### src/rtl/ternary_pc_pkg.sv
// rtl/ternary_pc_pkg.sv - shared types, ternary codes and approximation mask helper
package ternary_pc_pkg;

    typedef enum logic [1:0] {
        ACCUM = 2'd0,
        FLUSH = 2'd1,
        HOLD  = 2'd2
    } state_t;

    localparam logic [1:0] TERN_POS  = 2'b01;
    localparam logic [1:0] TERN_NEG  = 2'b11;
    localparam logic [1:0] TERN_ZERO = 2'b00;

    // A set bit means "counted"; the top bit of every chunk is dropped in approximate mode.
    function automatic logic [63:0] approx_mask(input int n, input int chunk);
        logic [63:0] m;
        m = '0;
        for (int i = 0; i < n && i < 64; i++) begin
            m[i] = ((i % chunk) != (chunk - 1));
        end
        return m;
    endfunction

endpackage

### src/rtl/popcount_masked_core.sv
// rtl/popcount_masked_core.sv - combinational popcount of the bits enabled by a mask
module popcount_masked_core
    import ternary_pc_pkg::*;
#(
    parameter int N  = 6,
    parameter int CW = $clog2(N + 1)
) (
    input  logic [N-1:0]  i_bits,
    input  logic [N-1:0]  i_mask,
    output logic [CW-1:0] o_count
);

    // Plain ripple sum; N is small so the tree shape is left to synthesis.
    always_comb begin
        o_count = '0;
        for (int i = 0; i < N; i++) begin
            o_count = o_count + CW'(i_bits[i] & i_mask[i]);
        end
    end

endmodule

### src/rtl/ternary_popcount_accum.sv
// rtl/ternary_popcount_accum.sv - streaming pos/neg popcount accumulator with ternary threshold output
module ternary_popcount_accum
    import ternary_pc_pkg::*;
#(
    parameter int N     = 6,
    parameter int CHUNK = 3,
    parameter int ACC_W = 8
) (
    input  logic                    clk,
    input  logic                    rst,
    input  logic                    in_valid,
    output logic                    in_ready,
    input  logic [N-1:0]            in_pos,
    input  logic [N-1:0]            in_neg,
    input  logic                    in_last,
    input  logic                    approx_en,
    input  logic signed [ACC_W-1:0] thr_hi,
    input  logic signed [ACC_W-1:0] thr_lo,
    output logic                    out_valid,
    input  logic                    out_ready,
    output logic signed [ACC_W-1:0] out_sum,
    output logic [1:0]              out_tern,
    output logic                    out_sat
);

    localparam int             CW          = $clog2(N + 1);
    localparam logic [63:0]    MASK64      = approx_mask(N, CHUNK);
    localparam logic [N-1:0]   MASK_APPROX = MASK64[N-1:0];

    state_t                    r_state;
    logic                      r_in_ready;
    logic                      r_first_pending;
    logic                      r_approx_hold;

    logic                      r_s1_valid;
    logic                      r_s1_last;
    logic                      r_s1_first;
    logic [CW-1:0]             r_s1_pos;
    logic [CW-1:0]             r_s1_neg;

    logic [ACC_W-1:0]          r_acc;
    logic                      r_sat;
    logic                      r_s2_last;

    logic signed [ACC_W-1:0]   r_thr_hi;
    logic signed [ACC_W-1:0]   r_thr_lo;
    logic [ACC_W-1:0]          r_out_sum;
    logic [1:0]                r_out_tern;
    logic                      r_out_sat;
    logic                      r_out_valid;

    logic                      w_accept;
    logic                      w_approx;
    logic [N-1:0]              w_mask;
    logic [CW-1:0]             w_pc_pos;
    logic [CW-1:0]             w_pc_neg;
    logic [ACC_W-1:0]          w_base;
    logic [ACC_W:0]            w_sum_wide;
    logic                      w_clamp;
    logic [ACC_W-1:0]          w_acc_next;
    logic                      w_sat_next;
    logic [1:0]                w_tern;

    assign w_accept  = in_valid && r_in_ready;
    // Mode is latched on the first beat so a frame is never mixed exact/approximate.
    assign w_approx  = r_first_pending ? approx_en : r_approx_hold;
    assign w_mask    = w_approx ? MASK_APPROX : {N{1'b1}};

    assign in_ready  = r_in_ready;
    assign out_valid = r_out_valid;
    assign out_sum   = r_out_sum;
    assign out_tern  = r_out_tern;
    assign out_sat   = r_out_sat;

    popcount_masked_core #(.N(N), .CW(CW)) u_pc_pos (
        .i_bits  (in_pos),
        .i_mask  (w_mask),
        .o_count (w_pc_pos)
    );

    popcount_masked_core #(.N(N), .CW(CW)) u_pc_neg (
        .i_bits  (in_neg),
        .i_mask  (w_mask),
        .o_count (w_pc_neg)
    );

    // One guard bit covers any single-beat step; a mismatch of the top two bits means overflow.
    always_comb begin
        w_base     = r_s1_first ? '0 : r_acc;
        w_sum_wide = {w_base[ACC_W-1], w_base}
                   + {{(ACC_W + 1 - CW){1'b0}}, r_s1_pos}
                   - {{(ACC_W + 1 - CW){1'b0}}, r_s1_neg};
        w_clamp    = w_sum_wide[ACC_W] ^ w_sum_wide[ACC_W-1];
        w_acc_next = w_sum_wide[ACC_W-1:0];
        if (w_clamp) begin
            w_acc_next = w_sum_wide[ACC_W] ? {1'b1, {(ACC_W - 1){1'b0}}}
                                           : {1'b0, {(ACC_W - 1){1'b1}}};
        end
        w_sat_next = (r_s1_first ? 1'b0 : r_sat) | w_clamp;
    end

    // Threshold compare on the settled frame sum; +1 wins when the thresholds cross.
    always_comb begin
        w_tern = TERN_ZERO;
        if ($signed(r_acc) > r_thr_hi) begin
            w_tern = TERN_POS;
        end else if ($signed(r_acc) < r_thr_lo) begin
            w_tern = TERN_NEG;
        end
    end

    // Frame control: accept beats in ACCUM, drain for one cycle, then hold the result.
    always_ff @(posedge clk or posedge rst) begin
        if (rst) begin
            r_state         <= ACCUM;
            r_in_ready      <= 1'b1;
            r_first_pending <= 1'b1;
            r_approx_hold   <= 1'b0;
        end else begin
            case (r_state)
                ACCUM: begin
                    if (w_accept) begin
                        r_first_pending <= 1'b0;
                        r_approx_hold   <= w_approx;
                        if (in_last) begin
                            r_state    <= FLUSH;
                            r_in_ready <= 1'b0;
                        end
                    end
                end
                FLUSH: begin
                    r_state <= HOLD;
                end
                HOLD: begin
                    if (r_out_valid && out_ready) begin
                        r_state         <= ACCUM;
                        r_in_ready      <= 1'b1;
                        r_first_pending <= 1'b1;
                    end
                end
                default: begin
                    r_state    <= ACCUM;
                    r_in_ready <= 1'b1;
                end
            endcase
        end
    end

    // S1: capture per-beat counts and frame markers.
    always_ff @(posedge clk or posedge rst) begin
        if (rst) begin
            r_s1_valid <= 1'b0;
            r_s1_last  <= 1'b0;
            r_s1_first <= 1'b0;
            r_s1_pos   <= '0;
            r_s1_neg   <= '0;
        end else begin
            r_s1_valid <= w_accept;
            if (w_accept) begin
                r_s1_last  <= in_last;
                r_s1_first <= r_first_pending;
                r_s1_pos   <= w_pc_pos;
                r_s1_neg   <= w_pc_neg;
            end
        end
    end

    // S2: saturating accumulate with sticky saturation flag.
    always_ff @(posedge clk or posedge rst) begin
        if (rst) begin
            r_acc     <= '0;
            r_sat     <= 1'b0;
            r_s2_last <= 1'b0;
        end else begin
            r_s2_last <= r_s1_valid && r_s1_last;
            if (r_s1_valid) begin
                r_acc <= w_acc_next;
                r_sat <= w_sat_next;
            end
        end
    end

    // Result registers: thresholds captured in FLUSH, result loaded once the last beat has retired.
    always_ff @(posedge clk or posedge rst) begin
        if (rst) begin
            r_thr_hi    <= '0;
            r_thr_lo    <= '0;
            r_out_sum   <= '0;
            r_out_tern  <= TERN_ZERO;
            r_out_sat   <= 1'b0;
            r_out_valid <= 1'b0;
        end else begin
            if (r_state == FLUSH) begin
                r_thr_hi <= thr_hi;
                r_thr_lo <= thr_lo;
            end
            if (r_s2_last) begin
                r_out_sum   <= r_acc;
                r_out_tern  <= w_tern;
                r_out_sat   <= r_sat;
                r_out_valid <= 1'b1;
            end else if (r_out_valid && out_ready) begin
                r_out_valid <= 1'b0;
            end
        end
    end

endmodule

### config.mk
export PLATFORM = ihp-sg13g2
export DESIGN_NAME = ternary_popcount_accum
export DESIGN_NICKNAME = d
export VERILOG_FILES = /design/src/rtl/ternary_pc_pkg.sv /design/src/rtl/popcount_masked_core.sv /design/src/rtl/ternary_popcount_accum.sv
export SDC_FILE = /design/constraint.sdc
export NUM_CORES = 1
export LEC_CHECK = 0
export BUFFER_PORTS_ARGS = -buffer_cell sg13g2_buf_2
export CAP_MARGIN = 0
export CORE_MARGIN = 20
export CORE_UTILIZATION = 51
export CTS_CLUSTER_SIZE = 8
export DETAILED_ROUTE_END_ITERATION = 8
export PLACE_DENSITY_LB_ADDON = 0.12
export SYNTH_ARGS = -nofsm -noshare
export SYNTH_HDL_FRONTEND = slang
export SYNTH_SLANG_ARGS = --single-unit
### constraint.sdc
create_clock -name clk -period 2.2 [get_ports clk]
set_input_delay 0.22 -clock clk [delete_from_list [all_inputs] [get_ports clk]]
set_output_delay 0.22 -clock clk [all_outputs]
set_load 0.02 [all_outputs]
# ---- Word-level counts from Yosys, hierarchy flattened
# Cells that the tools add are included.
dict set report word_totals {
  output_inout_bits 13
  register_bits 52
  input_bits 34
}
dict set report classes {
  n_reduce_logical 10
  bitwise_logic 15
  muxes 20
  addsub 12
  eq_ne 5
  magnitude_cmp 2
}
# cell count
set ops {}
lappend ops {{3-bit adder} 10}
lappend ops {{8-bit 2-to-1 mux} 3}
lappend ops {{1-bit bitwise AND} 12}
lappend ops {{2-bit 2-to-1 mux} 5}
lappend ops {{8-bit by 4-bit adder with 9-bit output} 1}
lappend ops {{9-bit by 3-bit subtractor with 9-bit output} 1}
lappend ops {{8-bit greater-than comparator} 1}
lappend ops {{8-bit less-than comparator} 1}
lappend ops {{1-bit 2-to-1 mux} 8}
lappend ops {{6-bit 2-to-1 mux} 1}
lappend ops {{2-bit inequality test (second input constant)} 3}
lappend ops {{2-bit one-hot mux with 3 select lines} 1}
lappend ops {{3-bit AND reduction} 2}
lappend ops {{4-bit AND reduction} 1}
lappend ops {{2-bit nonzero test} 2}
lappend ops {{1-bit logical AND} 3}
lappend ops {{1-bit one-hot mux with 3 select lines} 1}
lappend ops {{2-bit by 1-bit equality test with 1-bit output (second input constant)} 1}
lappend ops {{2-bit equality test (second input constant)} 1}
lappend ops {{2-bit logical NOT} 1}
lappend ops {{1-bit one-hot mux with 2 select lines} 1}
lappend ops {{2-bit AND reduction} 1}
lappend ops {{1-bit inverter} 1}
lappend ops {{1-bit bitwise OR} 1}
lappend ops {{1-bit XOR} 1}

# ---- Logic depth before layout (Yosys ltp)
# Gate-level depths: netlist of run 1.
dict set report logic_depth {
  ltp_word 8
  mapped_depth 12
}

# ---- By module
# A second synthesis of run 1 with hierarchy kept.
dict set report hier_totals {
  hier_cells 369
  hier_area_um2 5951.0
}
# module area_per_inst_um2 seq_area_each_um2 cells_per_inst instances
set by_module_without_submodules {}
lappend by_module_without_submodules {ternary_popcount_accum 5250.6 2547.4 305 1}
lappend by_module_without_submodules {popcount_masked_core 350.2 0.0 32 2}

# ---- Worst setup path before layout of run 1
# No wires, ideal clock.
dict set report synth_timing {
  path_kind {flip-flop to flip-flop}
  start {register r_s1_pos[1]}
  end {register r_acc[6]}
  path_stages_with_launch 12
  path_slack_ns 0.420
  n_path_buf 2
  t_required_ns 2.072
  arrival_ns 1.653
  cell_sequence {dfrbpq_1 > xnor2_1 > mux2_1 > o21ai_1 > and4_1 > or2_1 > buf_8 > a221oi_1 > nor4_2 > buf_4 > a221oi_1 > nor3_2}
}
dict set report synth_via {
  elab_chain_len 4
  elab_cells_between_ends 5
  cone_classes {add/sub (2); mux (2); bitwise (1)}
}
# element line_no
set synth_lines {}
lappend synth_lines {{start: declaration} ternary_popcount_accum.sv:38} ;# logic [CW-1:0] r_s1_pos;
lappend synth_lines {{start signal: assignment} ternary_popcount_accum.sv:162} ;# r_s1_pos <= w_pc_pos;
lappend synth_lines {{8-bit by 4-bit adder with 9-bit output *} ternary_popcount_accum.sv:91} ;# + {{(ACC_W + 1 - CW){1'b0}}, r_s1_pos}
lappend synth_lines {{9-bit by 3-bit subtractor with 9-bit output *} ternary_popcount_accum.sv:92} ;# - {{(ACC_W + 1 - CW){1'b0}}, r_s1_neg};
lappend synth_lines {{8-bit 2-to-1 mux / 1-bit XOR (equally long branches)} {ternary_popcount_accum.sv:96, ternary_popcount_accum.sv:93}}
lappend synth_lines {{8-bit 2-to-1 mux *} ternary_popcount_accum.sv:95} ;# if (w_clamp) begin
lappend synth_lines {{end signal: assignment} ternary_popcount_accum.sv:177} ;# r_acc <= w_acc_next;
lappend synth_lines {{end: declaration} ternary_popcount_accum.sv:41} ;# logic [ACC_W-1:0] r_acc;
# Every way passes the cells marked *; elsewhere a longest branch is shown, timed or not.
# A chain may end at the register's enable or synchronous reset.

# ---- Final worst setup path of run 1
dict set report layout_timing {
  start {register r_s1_pos[1]}
  end {register r_acc[2]}
}
# The elaborated chain is that of the path after synthesis.

==> results.py, run 1 <==
metrics = {
    "global_routing": {
        "grt_usage": 0.06842,
        "grt_max_degree": 9,
        "antenna_found_initial": 0,
        "grt_pass1_vias": 2756,
        "gr-total-overflow": 0,
        "grt_pass1_wl_mm": 16.75,
    },
    "yosys": {
        "syn_area_per_cell_um2": 15.74,
        "synthCells": 362,
        "syn_nets": 396,
        "synthTopCellsByCount": "52 x dfrbpq_1, 46 x o21ai_1, 42 x nand2_1",
        "synth.distinct_cells": 30,
        "yosysWarnings": 1,
        "synth_simple_gate_area_frac": 0.2238,
        "synth_flop_cell": "dfrbpq_1",
        "synth_xor_area_frac": 0.04839,
        "synthMuxAreaShare": 0.08915,
        "ys_ff_latch": 52,
        "synth_comb_area_leader": "simple AND/OR/NAND/NOR gates",
        "syn_area_um2": 5699,
        "yosys.cell_count.top_type": "dfrbpq_1",
        "synthDominantCellAreaShare": 0.4470,
        "ys_seq_area_frac": 0.4470,
        "synth_compound_area_frac": 0.1426,
        "synth_top_area_cell": "dfrbpq_1",
        "synthTopCellsByArea": "dfrbpq_1 45%, mux2_1 8.9%, o21ai_1 7.3%, nand2_1 5.3%, nor2_1 3.7%",
    },
    "final_layout": {
        "nNetsFinal": 463,
        "diodes": 0,
        "num-fill-cells": 607,
        "drive_gt1_frac": 0.1346,
        "finish.utilization": 0.5868,
        "area_delta_synth_final_pct": 10.47,
    },
    "drt": {
        "viasPerCell": 6.274,
        "routed_wl_mm": 10.09,
        "firstDrtPassIters": 4,
        "dr_total_vias": 2704,
        "drc_errors": 0,
        "initialDrtViolationCount": 163,
        "wl_per_cell_um": 23.40,
        "postRouteAntennaNets": 0,
    },
    "power_and_ir_drop": {
        "powerDensity_nw_per_um2": 270.7,
        "vdd_drop_max_mv": 3.129,
        "p_leak_nw": 301.3,
    },
    "sta": {
        "finalHoldViolCount": 0,
        "period_share": 0.9079,
        "drv_fanout": 0,
        "fmax_mhz": 500.7,
        "period_minus_slack_ns": 1.997,
        "worstMarginPinSlew_ns": 0.3439,
        "finalSetupTns_ns": 0,
        "setup_viol": 0,
        "grt_setup_unrepaired": "no",
        "slew_violations": 0,
        "finClkSkew_ns": 0.01015,
        "relSlewSlack": 0.8629,
    },
    "clocking": {
        "cts.sinks": 52,
        "clkLatencyLatePin_ns": 0.25,
        "cts_buffers": 9,
        "cts_tree": "built",
        "cts_hold_buf": 0,
        "cts_buffer_depth": 2,
        "cts_root_buffer": "buf_4",
        "clk_pin_slew_ns": 0.05,
        "cts_setup_buffers": 0,
        "cts_max_level": 3,
    },
    "place": {
        "port_buffers": 46,
        "gp_congestion": 0.5049,
        "hpwlAfterDp_mm": 8.039,
    },
    "floorplanning": {
        "tap_cells": 0,
        "initial_core_util": 0.5312,
        "die_h_um": 145.7,
        "die_area_um2": 21230,
        "io_pins": 47,
        "die_w_um": 145.7,
        "core_area_um2": 10730,
        "rows": 27,
    },
    "worst_setup_path": {
        "worstSetupStartpointType": "flip-flop",
        "worstSetupPathType": "reg -> reg",
        "crit_fanout": 8,
        "cp-end-kind": "flip-flop",
        "worstPathArrival_ns": 2.12,
        "crit_required_ns": 2.33,
    },
    "run": {
        "max_cap_violations": 0,
    },
    "status": {
        "outcome": "finished, final reports clean",
    },
    "worst_hold_path": {
        "hold_class": "in -> reg",
    },
}
[per-layer routing]
metal	track usage	routed length, um
Metal4	0.001298	414
Metal3	0.1038	4350
Metal5	0	2
Metal2	0.1779	5319
[area by class of cell]
type                            instances  area (um2)  share of cell area
Multi-Input combinational cell        273        2874              0.4565
Sequential cell                        52        2547              0.4046
Timing Repair Buffer                   73       613.3             0.09741
Clock buffer                            9       130.6             0.02075
Inverter                               20       108.9             0.01729
Clock inverter                          4       21.77            0.003458
[where the power goes]
group	internal [mW]	switching, mW	total, mW
Sequential	1.26	0.0000000000000000326	1.26
Clock	0.156	0.210	0.366
Combinational	0.0367	0.0428	0.0795
[registers in the layout (all words and copies together) (netlist names), 2 cells and up]
| name | count |
|---|---|
| r_thr_hi | 8 |
| r_acc | 8 |
| r_state | 2 |
| r_s1_neg | 3 |
| out_tern | 2 |
| r_s1_pos | 3 |
| out_sum | 8 |
| r_thr_lo | 8 |
[repair_timing]
item / CTS / global route
setup endpoints to repair: 0 / 2
hold endpoints to repair: 0 / 0
resized for setup: 0 / 1
[placed cells by master (no fill, tap or decap), types with 6 or more instances in the layout]
master | synthesis | final
dfrbpq_1 | 52 | 52
o21ai_1 | 46 | 46
buf_2 | 1 | 46
nand2_1 | 42 | 42
nor2_1 | 29 | 29
mux2_1 | 28 | 28
buf_1 | 11 | 27
inv_1 | 20 | 24
nand2b_1 | 16 | 16
nand3_1 | 16 | 16
xnor2_1 | 14 | 14
a21oi_1 | 14 | 14
nor2b_1 | 9 | 9
buf_4 | 4 | 9
a221oi_1 | 8 | 8
a22oi_1 | 7 | 7
a21o_1 | 6 | 6
[worst max-delay path: stages, from the launching register on]
cell and delay (ns):
dfrbpq_1 0.22, xnor2_1 0.16, mux2_1 0.21, o21ai_1 0.14, and4_1 0.22, or2_2 0.15
a221oi_1 0.11, nor4_2 0.17, buf_1 0.17, buf_1 0.12, o21ai_1 0.10, o21ai_1 0.10
[through the flow]
stage                     instance area (um2)  hold WS [ns]  cells  power [mW]  setup WS [ns]
final                                    6296        0.1149    431       1.704         0.2026
after global routing                     6296       0.08759    431       1.758        0.03614
after CTS                                6294        0.1049    431       1.716         0.1569
after detailed placement                 6142        0.2718    418       1.357         0.1821
after global placement                   6142        0.2731    418       1.354         0.2453
after floorplan                          5699        0.2598    362       1.322         0.4197
[path summary, 6_finish.rpt]
kind,start,to,slack (ns),cells past startpoint
worst max-delay path,r_s1_pos[1]$_DFFE_PP0P_,r_acc[2]$_DFFE_PP0P_,0.20,11
worst min-delay path,out_ready,out_valid$_DFFE_PP0P_,0.11,2
worst max register to register,r_s1_pos[1]$_DFFE_PP0P_,r_acc[2]$_DFFE_PP0P_,0.20,11
worst min register to register,r_s1_last$_DFFE_PP0P_,r_s2_last$_DFF_PP0_,0.28,1
max in group asynchronous,rst,r_thr_hi[3]$_DFFE_PP0P_,1.33,4
min in group asynchronous,rst,r_state[0]$_DFFE_PP0P_,0.34,2
[cell families after synthesis]
family | after synthesis
AO/OA/AOI/OAI | 81
XOR/XNOR | 19
buffers and inverters | 37
flip-flops | 52
multiplexers | 28
AND/OR/NAND/NOR | 145
Note: power is estimated with default switching activity, not from simulation.
==> inputs of run 2 (changes only) <==
ABC_AREA = 1   (was not set)
CELL_PAD_IN_SITES_DETAIL_PLACEMENT = 2   (was not set)
CELL_PAD_IN_SITES_GLOBAL_PLACEMENT = 2   (was not set)
CORE_UTILIZATION = 37   (was 51)
==> run 2 against run 1 <==
  * Clock-buffer cell count did not move
  * Clock skew fell by 0.0062 ns
  * Core utilization fell by 16 points
  * Final area fell by 8.6%
  * Setup slack improved by 0.24 ns
  * Final cell count fell by 7.2%
  * Area after synthesis fell by 9.9%
  * Register-to-register slack improved by 0.24 ns
  * Global-route usage fell by 1.0 points
  * Critical path type unchanged
  * Critical endpoint is now r_acc[4]$_DFFE_PP0P_
==> results.py, run 2 <==
metrics = {
    "drt": {
        "viasPerCell": 5.708,
        "firstDrtPassIters": 4,
        "drc_errors": 0,
        "routed_wl_mm": 10.10,
        "wl_per_cell_um": 25.24,
        "postRouteAntennaNets": 0,
        "dr_total_vias": 2283,
        "initialDrtViolationCount": 75,
    },
    "floorplanning": {
        "rows": 30,
        "die_area_um2": 24900,
        "die_h_um": 157.8,
        "io_pins": 47,
        "initial_core_util": 0.3850,
        "die_w_um": 157.8,
        "core_area_um2": 13340,
        "tap_cells": 0,
    },
    "yosys": {
        "yosysWarnings": 1,
        "synth.distinct_cells": 27,
        "synth_simple_gate_area_frac": 0.2092,
        "synthDominantCellAreaShare": 0.4962,
        "ys_seq_area_frac": 0.4962,
        "synth_flop_cell": "dfrbpq_1",
        "synthMuxAreaShare": 0.03887,
        "syn_area_um2": 5135,
        "synth_xor_area_frac": 0.07351,
        "synthTopCellsByArea": "dfrbpq_1 50%, nor2_1 7.8%, xnor2_1 6.2%, nand2_1 5.2%, a21oi_1 4.8%",
        "synthTopCellsByCount": "55 x nor2_1, 52 x dfrbpq_1, 37 x nand2_1",
        "synth_comb_area_leader": "simple AND/OR/NAND/NOR gates",
        "synthCells": 334,
        "syn_nets": 368,
        "yosys.cell_count.top_type": "nor2_1",
        "syn_area_per_cell_um2": 15.37,
        "ys_ff_latch": 52,
        "synth_top_area_cell": "dfrbpq_1",
        "synth_compound_area_frac": 0.1303,
    },
    "worst_setup_path": {
        "setup.worst_path.start": "r_s1_first$_DFFE_PP0P_",
        "r2r-start": "r_s1_first$_DFFE_PP0P_",
        "cpPeakStageDelay_ns": 0.32,
        "r2r_cells": 13,
        "crit_required_ns": 2.33,
        "worstSetupStartpointType": "flip-flop",
        "worstPathArrival_ns": 1.88,
        "r2r_slack_ns": 0.44,
        "crit_top_cell": "nor2_1",
        "crit_chain": "nor2_1 > xnor2_1 > xnor2_1 > o21ai_1 > nand3_1 > nand2_2 > nand3_1 > nand3_1 > nand2_2 > nor2_2 > nor2_1 > nor2_1 > nor2_1",
        "cp-end-kind": "flip-flop",
        "critPathCapture": "r_acc[4]$_DFFE_PP0P_",
        "crit_path_top_delay_cell": "dfrbpq_1",
        "timing.rr.end": "r_acc[4]$_DFFE_PP0P_",
        "worstSetupPathType": "reg -> reg",
        "crit_fanout": 7,
    },
    "final_layout": {
        "diodes": 0,
        "drive_gt1_frac": 0.1775,
        "num-fill-cells": 912,
        "final_area_um2": 5755,
        "nNetsFinal": 432,
        "area_delta_synth_final_pct": 12.08,
        "final_cell_mix": "55 x nor2_1, 52 x dfrbpq_1, 46 x buf_2",
        "final_common_cell": "nor2_1",
    },
    "run": {
        "max_cap_violations": 0,
    },
    "worst_hold_path": {
        "min_path_cells": 3,
        "hold_class": "in -> reg",
    },
    "sta": {
        "grt_setup_unrepaired": "no",
        "worstMarginPinSlew_ns": 0.2831,
        "setup_viol": 0,
        "finalHoldViolCount": 0,
        "period_minus_slack_ns": 1.757,
        "drv_fanout": 0,
        "finalSetupTns_ns": 0,
        "relSlewSlack": 0.8871,
        "finClkSkew_ns": 0.003908,
        "fmax_mhz": 569.0,
        "slew_violations": 0,
        "period_share": 0.7988,
    },
    "clocking": {
        "cts_buffer_depth": 2,
        "clkLatencyLatePin_ns": 0.23,
        "cts_buffers": 9,
        "cts_root_buffer": "buf_4",
        "cts_setup_buffers": 0,
        "cts.sinks": 52,
        "cts_max_level": 3,
        "clk_pin_slew_ns": 0.05,
        "cts_tree": "built",
        "cts_hold_buf": 0,
        "cts_resized": 0,
    },
    "global_routing": {
        "grt_pass1_wl_mm": 16.39,
        "grt_max_degree": 9,
        "grt_pass1_vias": 2646,
        "grt_usage": 0.05823,
        "gr-total-overflow": 0,
        "antenna_found_initial": 0,
    },
    "place": {
        "dpl-instance-area_um2": 5603,
        "gp_congestion": 0.5205,
        "hpwlAfterDp_mm": 8.365,
        "port_buffers": 46,
    },
    "status": {
        "outcome": "finished, final reports clean",
    },
}
==> run 2: changes by cell type after synthesis, sizes merged, moves of 9 or more <==
cell,previous run,this run
nor2,29,57
nand2b,16,7
o21ai,46,24
mux2,28,11
a21oi,14,28
inv,20,36
buf,17,6
==> run 2: kinds of logic after synthesis <==
| logic type | count (synthesis) |
|---|---|
| simple gates | 134 |
| compound gates | 69 |
| flops | 52 |
| buf+inv | 42 |
| xor+xnor | 26 |
| mux | 11 |
==> run 2: critical path, delay by kind of cell (launching register included) <==
kind	cells	cell delay, ns
flip-flops	1	0.32
XOR/XNOR	2	0.27
AO/OA/AOI/OAI	1	0.19
AND/OR/NAND/NOR	10	0.89
==> run 2: routing by layer <==
layer	routed length, um	track usage	up-vias	part of all wire
Metal5	0	0	-	0
Metal4	7	0	0	0.00069
Metal3	4253	0.08886	4	0.42
Metal1	-	-	1257	-
Metal2	5833	0.1512	1022	0.58
==> run 2: metrics by stage <==
stage            util  instances  hold WS (ns)  worst slack, ns
2_1_floorplan       -        334        0.2512           0.6706
3_3_place_gp   0.4201        387        0.2577           0.4853
3_5_place_dp   0.4201        387        0.2650           0.4150
4_1_cts        0.4316        400        0.1560           0.4037
5_1_grt        0.4316        400        0.1415           0.2326
6_report       0.4316        400        0.1661           0.4425
==> run 2: worst min path at each step <==
stage,slack (ns),to,from
after floorplan,0.25,r_s2_last$_DFF_PP0_,r_s1_last$_DFFE_PP0P_
after global placement,0.26,r_s2_last$_DFF_PP0_,r_s1_last$_DFFE_PP0P_
after detailed placement,0.27,r_s2_last$_DFF_PP0_,r_s1_last$_DFFE_PP0P_
after CTS,0.16,r_thr_hi[1]$_DFFE_PP0P_,thr_hi[1]
after global routing,0.14,r_thr_hi[7]$_DFFE_PP0P_,thr_hi[7]
final,0.17,r_thr_hi[1]$_DFFE_PP0P_,thr_hi[1]
==> run 2: final cells by class <==
type,instances,area (um2),area share
Sequential cell,52,2547,0.4426
Multi-Input combinational cell,240,2321,0.4032
Timing Repair Buffer,59,518.9,0.09016
Inverter,36,215.9,0.03752
Clock buffer,9,130.6,0.02270
Clock inverter,4,21.77,0.003783
Power of run 2 is left out: the tool's default activity adds up to more than one toggle a clock period on the data nets, which glitch-free logic cannot reach.
==> inputs of run 3 (changes only) <==
ABC_AREA = 0   (was 1)
CORE_UTILIZATION = 38   (was 37)
clock period = 1.7 ns   (was 2.2 ns; I/O delays follow)
==> run 3 against run 2 <==
  * The run now ends with negative setup slack unresolved
  * Clock skew is 0.0039 ns higher
  * Via count is 25% higher
  * Die area grew 6.0%
  * Setup slack worse by 0.50 ns
  * Clock-buffer cell count is 3 higher
  * Highest routed layer unchanged
==> results.py, run 3 (synthesized netlist as in run 1, its figures left out) <==
metrics = {
    "worst_setup_path": {
        "crit_required_ns": 1.81,
        "r2r-start": "r_s1_neg[2]$_DFFE_PP0P_",
        "crit_chain": "nand2b_1 > a21o_1 > mux2_1 > and4_1 > or2_1 > nor3_1 > nor4_2 > buf_1 > a221oi_1 > nor3_2",
        "worstSetupStartpointType": "flip-flop",
        "crit_path_top_delay_cell": "dfrbpq_1",
        "worstPathArrival_ns": 1.87,
        "setup.worst_path.start": "r_s1_neg[2]$_DFFE_PP0P_",
        "crit_fanout": 4,
        "cpPeakStageDelay_ns": 0.21,
        "worstSetupPathType": "reg -> reg",
        "cp-end-kind": "flip-flop",
    },
    "sta": {
        "worstMarginPinSlew_ns": 0.5082,
        "drv_fanout": 0,
        "relSlewSlack": 0.7973,
        "finalHoldViolCount": 0,
        "postLayoutSetupSlackWorst_ns": -0.05602,
        "setup_viol": 6,
        "period_share": 1.033,
        "fmax_mhz": 569.5,
        "whs_ns": 0.07363,
        "grt_setup_unrepaired": "yes",
        "period_minus_slack_ns": 1.756,
        "slew_violations": 0,
        "finClkSkew_ns": 0.007778,
    },
    "drt": {
        "wl_per_cell_um": 27.75,
        "viasPerCell": 6.160,
        "drc_errors": 0,
        "firstDrtPassIters": 4,
        "drt-metal2-wl_mm": 7.236,
        "initialDrtViolationCount": 125,
        "dr_wl_metal4_um": 377,
        "metal3_length_mm": 5.235,
        "dr_total_vias": 2852,
        "routed_wl_mm": 12.85,
        "postRouteAntennaNets": 0,
    },
    "clocking": {
        "cts_buffer_depth": 2,
        "cts_hold_buf": 0,
        "cts_tree": "built",
        "cts_root_buffer": "buf_4",
        "clkLatencyLatePin_ns": 0.24,
        "clk_pin_slew_ns": 0.05,
        "cts_buffers": 9,
        "cts.sinks": 52,
        "cts_max_level": 3,
    },
    "worst_hold_path": {
        "hold_class": "in -> reg",
        "min_from": "out_ready",
    },
    "power_and_ir_drop": {
        "powerDensity_nw_per_um2": 338.2,
        "p_leak_nw": 492.7,
        "vdd_drop_max_mv": 6.593,
    },
    "place": {
        "gp_congestion": 0.4960,
        "hpwlAfterDp_mm": 10.14,
        "port_buffers": 46,
        "dpl-instance-area_um2": 6323,
    },
    "status": {
        "failed_checks": "negative setup slack",
        "outcome": "complete, but fails checks",
    },
    "global_routing": {
        "gr-total-overflow": 0,
        "grt_pass1_vias": 3082,
        "grt_usage": 0.06652,
        "antenna_found_initial": 0,
        "grt_pass1_wl_mm": 20.28,
        "grt_max_degree": 9,
    },
    "final_layout": {
        "final_common_cell": "buf_2",
        "drive_gt1_frac": 0.1641,
        "final_area_um2": 6652,
        "area_delta_synth_final_pct": 16.71,
        "nNetsFinal": 492,
        "diodes": 0,
        "final_cell_mix": "51 x buf_2, 49 x buf_1, 49 x dfrbpq_1",
    },
    "floorplanning": {
        "die_area_um2": 26390,
        "die_w_um": 162.5,
        "initial_core_util": 0.3989,
        "die_h_um": 162.5,
        "tap_cells": 0,
        "io_pins": 47,
        "rows": 31,
        "core_area_um2": 14290,
    },
    "run": {
        "max_cap_violations": 0,
    },
}
[run 3: cell types whose count changed in the layout (fill, tap and decap cells not counted), sizes merged, moves of 6 or more]
cell / previous run / this run
o21ai: 24 / 46
nor2: 57 / 29
mux2: 11 / 28
nor4: 0 / 6
inv: 40 / 24
xnor2: 22 / 14
a22oi: 13 / 7
nand2b: 7 / 16
buf: 68 / 114
a221oi: 0 / 8
nand3: 10 / 16
a21oi: 28 / 14
[run 3: area by class of cell]
cell class                 instances  area (um2)
multi-input combinational        273        2919
timing repair buffer             102       896.3
clock buffer                      12       152.4
sequential                        52        2553
inverter                          20       108.9
fill                             968        7635
clock inverter                     4       21.77
[run 3: worst max-delay path: cells and delay by family, from the launching register on]
kind	cells	cell delay [ns]
buffers and inverters	1	0.12
multiplexers	1	0.15
AO/OA/AOI/OAI	2	0.36
flip-flops	1	0.21
AND/OR/NAND/NOR	6	0.80
[run 3: metrics by stage]
stage                     instances  worst slack [ns]  total power, mW  utilization  setup TNS, ns
after floorplan                 362         -0.007707            1.712            -      -0.007707
after global placement          438         -0.004919            1.759       0.4426      -0.004919
after detailed placement        438           -0.1230            1.764       0.4426        -0.3762
after CTS                       461          -0.04215            2.265       0.4602        -0.1370
after global routing            463           -0.2028            2.314       0.4656         -1.455
final                           463          -0.05602            2.249       0.4656        -0.2211
[run 3: timing repair]
item	in CTS	in global routing
endpoints found under the setup margin	7	11
gates resized for setup	8	12
pin swaps	12	11
setup buffers	7	3
[run 3: worst paths after layout]
kind	end	cells after the start	slack [ns]
setup / recovery	r_acc[6]$_DFFE_PP0P_	10	-0.06
setup reg to reg	r_acc[6]$_DFFE_PP0P_	10	-0.06
hold / removal	out_valid$_DFFE_PP0P_	2	0.07
min in group asynchronous	r_s1_last$_DFFE_PP0P_	2	0.32
hold reg to reg	r_s1_last$_DFFE_PP0P_	2	0.29
max in group asynchronous	r_acc[1]$_DFFE_PP0P_	4	0.96
[run 3: metal layers]
metal	vias to the layer above	track usage	part of all wire
Metal5	-	0	0
Metal2	1306	0.1777	0.56
Metal3	46	0.09765	0.41
Metal4	0	0.0005216	0.029
Metal1	1500	-	-
[run 3: report_power, final]
part / switching, mW / internal (mW)
sequential: 0.0000000000000000443 / 1.63
clock: 0.289 / 0.223
combinational: 0.0603 / 0.0497
total: 0.349 / 1.90
